<file path="src/rtl/seven_seg_reader.sv">
// seven_seg_reader: recovers a hex digit and the decimal point from a live
// 7-segment bundle. The bundle is synchronized, then debounced with a run
// counter. Each new stable glyph produces one result on a valid/ready port.
// Patterns that are not in the glyph table come out flagged as errors.
module seven_seg_reader #(
  parameter int STABLE_CYCLES = 4,
  parameter int CNT_W         = 8
) (
  input  logic       clk,
  input  logic       rst_n,
  input  logic [7:0] seg_i,      // {g,f,e,d,a,b,dp,c}
  input  logic       out_ready,
  input  logic       clear_i,
  output logic       out_valid,
  output logic [3:0] out_value,
  output logic       out_dp,
  output logic       out_error,
  output logic       overrun
);

  localparam logic [CNT_W-1:0] STABLE_C = CNT_W'(STABLE_CYCLES);
  localparam logic [7:0]       DP_MASK  = 8'h02;

  typedef enum logic {TRACK, LOCKED} state_e;

  // synchronizer, debounce and FSM state
  logic [7:0]       sync1_q, sync2_q;
  logic [CNT_W-1:0] run_q, run_d;
  state_e           state_q, state_d;
  logic [7:0]       last_q;

  // result register
  logic       valid_q;
  logic [3:0] value_q;
  logic       dp_q;
  logic       err_q;
  logic       ovr_q;

  // decode / control
  logic       seg_changed;
  logic       accept;
  logic       is_new;
  logic       is_blank;
  logic       emit;
  logic       fire;
  logic       drop;
  logic       load;
  logic [6:0] glyph;     // {a,b,c,d,e,f,g}
  logic [3:0] dec_value;
  logic       dec_err;

  // Two-flop synchronizer on the whole bundle; the bits of one pattern may
  // land on different edges, which the run counter absorbs.
  always_ff @(posedge clk or negedge rst_n) begin
    if (!rst_n) begin
      sync1_q <= '0;
      sync2_q <= '0;
    end else begin
      sync1_q <= seg_i;
      sync2_q <= sync1_q;
    end
  end

  // sync1_q is what sync2_q becomes on this edge, so comparing them tells
  // us whether the synchronized pattern changes right now.
  assign seg_changed = (sync1_q != sync2_q);
  assign accept      = (state_q == TRACK) && (run_q == STABLE_C);
  assign is_new      = (sync2_q != last_q);
  assign is_blank    = ((sync2_q & ~DP_MASK) == 8'h00);
  assign emit        = accept && is_new && !is_blank;
  assign fire        = valid_q && out_ready;
  assign drop        = emit && valid_q && !out_ready;
  assign load        = emit && !drop;

  // Run-length of the current synchronized pattern, saturating at the
  // stability threshold.
  always_comb begin
    run_d = run_q;
    if (seg_changed)
      run_d = CNT_W'(1);
    else if (run_q != STABLE_C)
      run_d = run_q + CNT_W'(1);
  end

  // TRACK waits for stability; LOCKED means this run was already handled.
  // A change on the accept edge itself goes straight back to TRACK so the
  // incoming pattern is debounced from its first cycle.
  always_comb begin
    state_d = state_q;
    if (seg_changed)
      state_d = TRACK;
    else if (accept)
      state_d = LOCKED;
  end

  // Debounce counter, FSM and last-accepted pattern. last_q also follows
  // blank and dropped patterns: they were handled, just not delivered.
  always_ff @(posedge clk or negedge rst_n) begin
    if (!rst_n) begin
      run_q   <= '0;
      state_q <= TRACK;
      last_q  <= 8'h00;
    end else begin
      run_q   <= run_d;
      state_q <= state_d;
      if (accept && is_new)
        last_q <= sync2_q;
    end
  end

  // Segment pattern reordered as a..g for the glyph lookup; dp is ignored.
  assign glyph = {sync2_q[3], sync2_q[2], sync2_q[0], sync2_q[4],
                  sync2_q[5], sync2_q[6], sync2_q[7]};

  // Glyph table lookup; anything unlisted is an error reported as value 0.
  always_comb begin
    dec_value = 4'h0;
    dec_err   = 1'b0;
    case (glyph)
      7'b1111110: dec_value = 4'h0;
      7'b0110000: dec_value = 4'h1;
      7'b1101101: dec_value = 4'h2;
      7'b1111001: dec_value = 4'h3;
      7'b0110011: dec_value = 4'h4;
      7'b1011011: dec_value = 4'h5;
      7'b1011111: dec_value = 4'h6;
      7'b1110000: dec_value = 4'h7;
      7'b1111111: dec_value = 4'h8;
      7'b1111011: dec_value = 4'h9;
      7'b1110111: dec_value = 4'hA;
      7'b0011111: dec_value = 4'hB;
      7'b1001110: dec_value = 4'hC;
      7'b0111101: dec_value = 4'hD;
      7'b1001111: dec_value = 4'hE;
      7'b1000111: dec_value = 4'hF;
      default:    dec_err   = 1'b1;
    endcase
  end

  // Result register with valid/ready. A load on a transfer edge keeps
  // valid high with the new data. A result arriving while the consumer
  // stalls is dropped and recorded in the sticky overrun flag.
  always_ff @(posedge clk or negedge rst_n) begin
    if (!rst_n) begin
      valid_q <= 1'b0;
      value_q <= 4'h0;
      dp_q    <= 1'b0;
      err_q   <= 1'b0;
      ovr_q   <= 1'b0;
    end else begin
      if (load) begin
        valid_q <= 1'b1;
        value_q <= dec_value;
        dp_q    <= sync2_q[1];
        err_q   <= dec_err;
      end else if (fire) begin
        valid_q <= 1'b0;
      end
      if (drop)
        ovr_q <= 1'b1;
      else if (clear_i)
        ovr_q <= 1'b0;
    end
  end

  assign out_valid = valid_q;
  assign out_value = value_q;
  assign out_dp    = dp_q;
  assign out_error = err_q;
  assign overrun   = ovr_q;

endmodule

</file>
<file path="config.mk">
export PLATFORM = asap7
export DESIGN_NAME = seven_seg_reader
export DESIGN_NICKNAME = d
export VERILOG_FILES = /design/src/rtl/seven_seg_reader.sv
export SDC_FILE = /design/constraint.sdc
export NUM_CORES = 1
export LEC_CHECK = 0
export BUFFER_PORTS_ARGS = -buffer_cell BUFx2_ASAP7_75t_R
export CAP_MARGIN = 20
export CORE_MARGIN = 1.5
export CORE_UTILIZATION = 50
export CORNER = TC
export CTS_BUF_LIST = BUFx8_ASAP7_75t_R
export DETAILED_ROUTE_END_ITERATION = 10
export MAX_ROUTING_LAYER = M5
export PLACE_DENSITY = 0.7
export SYNTH_ARGS = -nofsm -noshare
export SYNTH_HDL_FRONTEND = slang
export SYNTH_SLANG_ARGS = --single-unit
export TNS_END_PERCENT = 20
</file>
<file path="constraint.sdc">
# times in ps, capacitances in fF
create_clock -name clk -period 490 [get_ports clk]
set_input_delay 24.5 -clock clk [delete_from_list [all_inputs] [get_ports clk]]
set_output_delay 24.5 -clock clk [all_outputs]
set_load 1 [all_outputs]
</file>
-- Yosys cells after proc, flatten, opt, wreduce, memory -nomap -nowiden
Index checks and enable logic that the tools add are counted.
- muxes and demuxes: 10
- add/subtract/negate cells: 1
- shifts and indexed selects: 0
- $lt $le $gt $ge: 0
- bitwise operators: 1
- $mul: 0
- eq/ne operators: 20
- div/mod/pow operators: 0
- reductions and logical operators: 16
- operators by type and width (cell ; number):
    equality test 7 bit, second input constant ; 12
    one-hot mux 4 bit (15 select lines) ; 1
    equality test 7 x 6 -> 1 bit, second input constant ; 3
    2-to-1 mux 8 bit ; 2
    != test 8 bit ; 2
    OR reduction 16 bit ; 1
    adder 8 x 1 -> 8 bit, second input constant ; 1
    equality test 8 x 3 -> 1 bit, second input constant ; 1
    zero test 8 bit ; 1
    != test 8 x 3 -> 1 bit, second input constant ; 1
    nonzero test 2 bit ; 4
    equality test 7 x 5 -> 1 bit, second input constant ; 1
    logical AND 1 bit ; 7
    2-to-1 mux 1 bit ; 7
    zero test 1 bit ; 3
    NOT 1 bit ; 1
- ROM bits: 0
- output and inout bits: 8
- register bits: 41
- logic and storage cells: 58
- memories kept: 0
- bits in latches: 0
- memory bits (writable): 0
- input bits: 12

-- Depth between registers and ports, before layout
- word-level depth: 9
- mapped depth: 7
- mapped depth without buffers: 5

-- Worst setup path before layout
OpenSTA, ideal clock, no wires.
- path kind: reg2reg
- start point: reg sync2_q[5]
- end point: reg value_q[1] (netlist: out_value[1])
- library setup time: 24.9 ps
- slack: 212.1 ps
- path buffers: 1
- data required time: 465.1 ps
- arrival: 252.9 ps
- cell stages (with the launch flop): 7
- clock period less this slack: 277.9 ps
- cells stage by stage: DFFASRHQNx1 -> BUFx6f -> OR5x1 -> OR3x1 -> OA211x2 -> AND5x1 -> AOI21x1
- longest elaborated chain between the ends: 7
- elaborated cells between the ends (all ways): 25
- classes of those cells: eq/ne: 16; mux: 1; reduce/logical: 8
- RTL lines (what ; line ; text):
    start, declared ; 27 ; logic [7:0] sync1_q, sync2_q;
    start signal, assigned ; 60 ; sync2_q <= sync1_q;
    != test 8 bit or zero test 8 bit (tied branches) ; 68, 69 ;
    logical AND 1 bit or zero test 1 bit (tied branches) ; 70 ; assign emit = accept && is_new && !is_blank;
    logical AND 1 bit ; 70 ;
    logical AND 1 bit (2 in series) ; 72 ; assign drop = emit && valid_q && !out_ready;
    zero test 1 bit ; 73 ; assign load = emit && !drop;
    logical AND 1 bit ; 73 ;
    end signal, assigned ; 153 ; value_q <= dec_value;
    end, declared ; 34 ; logic [3:0] value_q;
Parallel ways exist; a longest one is shown, timed or not.
A chain may end at the register's enable or synchronous reset.

-- Final worst setup path
- start point: reg sync2_q[3]
- end point: reg last_q[5]
- longest elaborated chain between the ends: 2
- RTL lines (what ; line ; text):
    != test 8 bit ; 68 ; assign is_new = (sync2_q != last_q);
    logical AND 1 bit ; 106 ; if (accept && is_new)
    end signal, assigned ; 107 ; last_q <= sync2_q;
    end, declared ; 30 ; logic [7:0] last_q;
Every way passes these cells.

==> results.sh <==
export IMPL_route_final_wire_length_um=469
export IMPL_report_final_setup_viol=0
export IMPL_min_period_ps=326
export IMPL_layout_worst_path_cycle_share_pct=66.5
export IMPL_fin_skew_ps=3.54
export IMPL_dr_total_vias=1900
export IMPL_fp_dieW_um=10.9
export IMPL_tritoncts_num_sinks=41
export IMPL_grt_util_all_layers_pct=6.56
export IMPL_area_growth_pct=20.0
export IMPL_clock_slew_seen_by_the_registers_of_the_worst_setup_and_hold_paths_ps=19
export IMPL_cp_required_ps=520
export IMPL_ys_seq_area_share_pct=49.8
export IMPL_io_buffer_count=19
export IMPL_design_final_nets=288
export IMPL_global_route_wire_length_before_repair_um=789
export IMPL_drive_gt1_share_pct=31.0
export IMPL_clock_tree_root_cell="BUFx8_ASAP7_75t_R"
export IMPL_timing_setup_critical_path_class="register to register"
export IMPL_r2r_slack_ps=164
export IMPL_worst_setup_path_start_kind="register"
export IMPL_n_fill_cell=326
export IMPL_hpwlAfterDp_um=350
export IMPL_route_antenna_remaining_nets=0
export IMPL_postSynthRegisterBits=41
export IMPL_chipHeight_um=10.9
export IMPL_via_per_inst=5.71
export IMPL_clock_latency_at_the_later_pin_of_the_worst_skew_pair_ps=49
export IMPL_rsz0062_at_grt="no"
export IMPL_remaining_drc_errors=0
export IMPL_clk_path_buf_depth=2
export IMPL_peakVddDrop_v=0.00180
export IMPL_wire_per_inst_um=1.41
export IMPL_clock_fmax_ghz=3.07
export IMPL_leading_cell_types_in_the_layout_fill_and_taps_excluded="DFFASRHQNx1_ASAP7_75t_R (41), TIEHIx1_ASAP7_75t_R (41), BUFx2_ASAP7_75t_R (37), INVx1_ASAP7_75t_R (27), NAND2x1_ASAP7_75t_R (16)"
export IMPL_syn_inst=201
export IMPL_critPathCaptureType="register"
export IMPL_floorplan_core_area_um2=59.6
export IMPL_finalWeightedCongestion=0.549
export IMPL_detail_route_iter0_violations=47
export IMPL_outcome="finished clean"
export IMPL_setup_tns_ps=0
export IMPL_synth_area_um2=31.2
export IMPL_maximum_number_of_pins_on_one_net_before_global_route_repair=42
export IMPL_yosys_most_used_dff="DFFASRHQNx1_ASAP7_75t_R"
export IMPL_die_area_um2=119
export IMPL_power_density_nw_per_um2=4470
export IMPL_htree_levels=2
export IMPL_numCtsBuffers=5
export IMPL_seq_power_share_pct=43.6
export IMPL_grt_pass1_vias=1735
export IMPL_tritoncts="built"
export IMPL_timing_slew_headroom_pct=45.6
export IMPL_io_pins=20
export IMPL_logic_gate_share_of_total_power_pct=10.1
export IMPL_cell_area_after_placement_um2=34.9
export IMPL_worstPathArrival_ps=356
export IMPL_first_pass_iters=3
export IMPL_worst_slew_pin_transition_ps=174
export IMPL_clock_power_share_pct=46.2
export IMPL_worst_path_max_fanout=16
export IMPL_min_delay_path_class="input port to asynchronous set/reset pin"
export IMPL_insertedDiodeCount=0
export IMPL_netSwitchingFraction_pct=28.1
export IMPL_power_leakage_nw=25.9
export IMPL_cell_internal_pwr_w=0.000120
export IMPL_async_reset_ff_share_pct=100
export IMPL_post_cts_resized=0
export IMPL_timing_max_transition_violations_final=0
export IMPL_final_cell_area_um2=37.5
export IMPL_sw_pwr_w=0.0000471
export IMPL_syn_area_per_cell_um2=0.155
export IMPL_synth_warnings=1
export IMPL_max_cap_violations=0
export IMPL_floorplan_initialDensity_pct=52.4
export IMPL_synth_lib_cells_used_distinct=28
export IMPL_grt_overflow_total=0
export IMPL_final_hold_viol_count=0
export IMPL_row_count=28
## area by class of cell
type | count | area [µm²] | share of cell area, %
Timing Repair Buffer | 37 | 2.70 | 7.20
Clock buffer | 6 | 1.05 | 2.80
Sequential cell | 41 | 15.5 | 41.5
Inverter | 27 | 1.18 | 3.15
Multi-Input combinational cell | 123 | 13.4 | 35.8
Tap cell | 56 | 1.63 | 4.36
Clock inverter | 2 | 0.160 | 0.428
Tie cell | 41 | 1.79 | 4.79
## power groups by stage
stage | combinational, W | sequential [W] | clock, W
2_1_floorplan | 0.0000146 | 0.0000719 | 0
3_3_place_gp | 0.0000145 | 0.0000747 | 0
3_5_place_dp | 0.0000145 | 0.0000747 | 0
4_1_cts | 0.0000169 | 0.0000731 | 0.0000782
5_1_grt | 0.0000181 | 0.0000733 | 0.0000812
6_report | 0.0000170 | 0.0000730 | 0.0000774
## critical path, cell delays in order (launching register included)
cell                     delay [ps]
DFFASRHQNx1_ASAP7_75t_R         104
XOR2x2_ASAP7_75t_R               43
OR4x1_ASAP7_75t_R                46
OAI21x1_ASAP7_75t_R              69
OA21x2_ASAP7_75t_R               42
## state kept, by name, summed over array words and instances, names as in the netlist
register and count:
out_valid 1, state_q 1, out_dp 1, sync2_q 8, run_q 8, last_q 8
overrun 1, sync1_q 8, out_error 1, out_value 4
## synth_stat cells (all sizes together), types with 2 or more instances
| library cell | n | area (µm²) |
|---|---|---|
| OR3 | 6 | 0.525 |
| OR2 | 3 | 0.262 |
| XNOR2 | 8 | 1.28 |
| NOR2 | 10 | 0.875 |
| OAI21 | 4 | 0.467 |
| AND4 | 9 | 0.933 |
| AND3 | 11 | 0.962 |
| AOI21 | 8 | 0.933 |
| AND2 | 7 | 0.612 |
| XOR2 | 10 | 1.60 |
| AND5 | 7 | 0.816 |
| NOR3 | 2 | 0.321 |
| INV | 27 | 1.18 |
| DFFASRHQN | 41 | 15.5 |
| OA21 | 10 | 1.02 |
| OR5 | 2 | 0.233 |
| NAND2 | 16 | 1.40 |
| OA211 | 2 | 0.233 |
| OR4 | 4 | 0.408 |
| BUF | 9 | 1.05 |
## stage by stage
stage	hold slack, ps	setup slack [ps]	cells	util, %	total power (W)
final	3.21	164	333	62.9	0.000167
after global routing	8.45	158	333	62.9	0.000173
after CTS	7.81	167	333	62.9	0.000168
after detailed placement	30.0	169	307	58.6	0.0000892
after global placement	29.9	171	307	58.6	0.0000891
after floorplan	3.34	212	241	-	0.0000865
## timing repair
action                     in CTS  in global routing
setup buffers                   0                  0
setup endpoints to repair       0                  0
hold buffers                   18                  0
hold endpoints to repair        9                  0
## worst paths after layout
check,cells after the start,endpoint,startpoint
worst max-delay path,4,last_q[5],sync2_q[3]
worst max register to register,4,last_q[5],sync2_q[3]
worst min register to register,1,sync2_q[6],sync1_q[6]
worst min-delay path,1,sync1_q[1],rst_n
min in group clk,3,sync1_q[5],seg_i[5]
max in group asynchronous,1,out_value[0],rst_n
## routing by layer
metal / vias up / global-route usage, % / wire [µm]
M7: - / - / 0
M6: 0 / - / 0
M5: 0 / 1.41 / 8
M4: 10 / 2.06 / 35
M3: 76 / 9.70 / 228
M2: 1034 / 11.5 / 196
M1: 780 / - / -
## cell families after synthesis
| family | share of synthesized area, % |
|---|---|
| buffers and inverters | 7.14 |
| flip-flops | 49.8 |
| other | 0.140 |
| AND/OR/NAND/NOR | 23.5 |
| XOR/XNOR | 9.24 |
| AO/OA/AOI/OAI | 10.2 |
(Power assumes the default switching activity.)
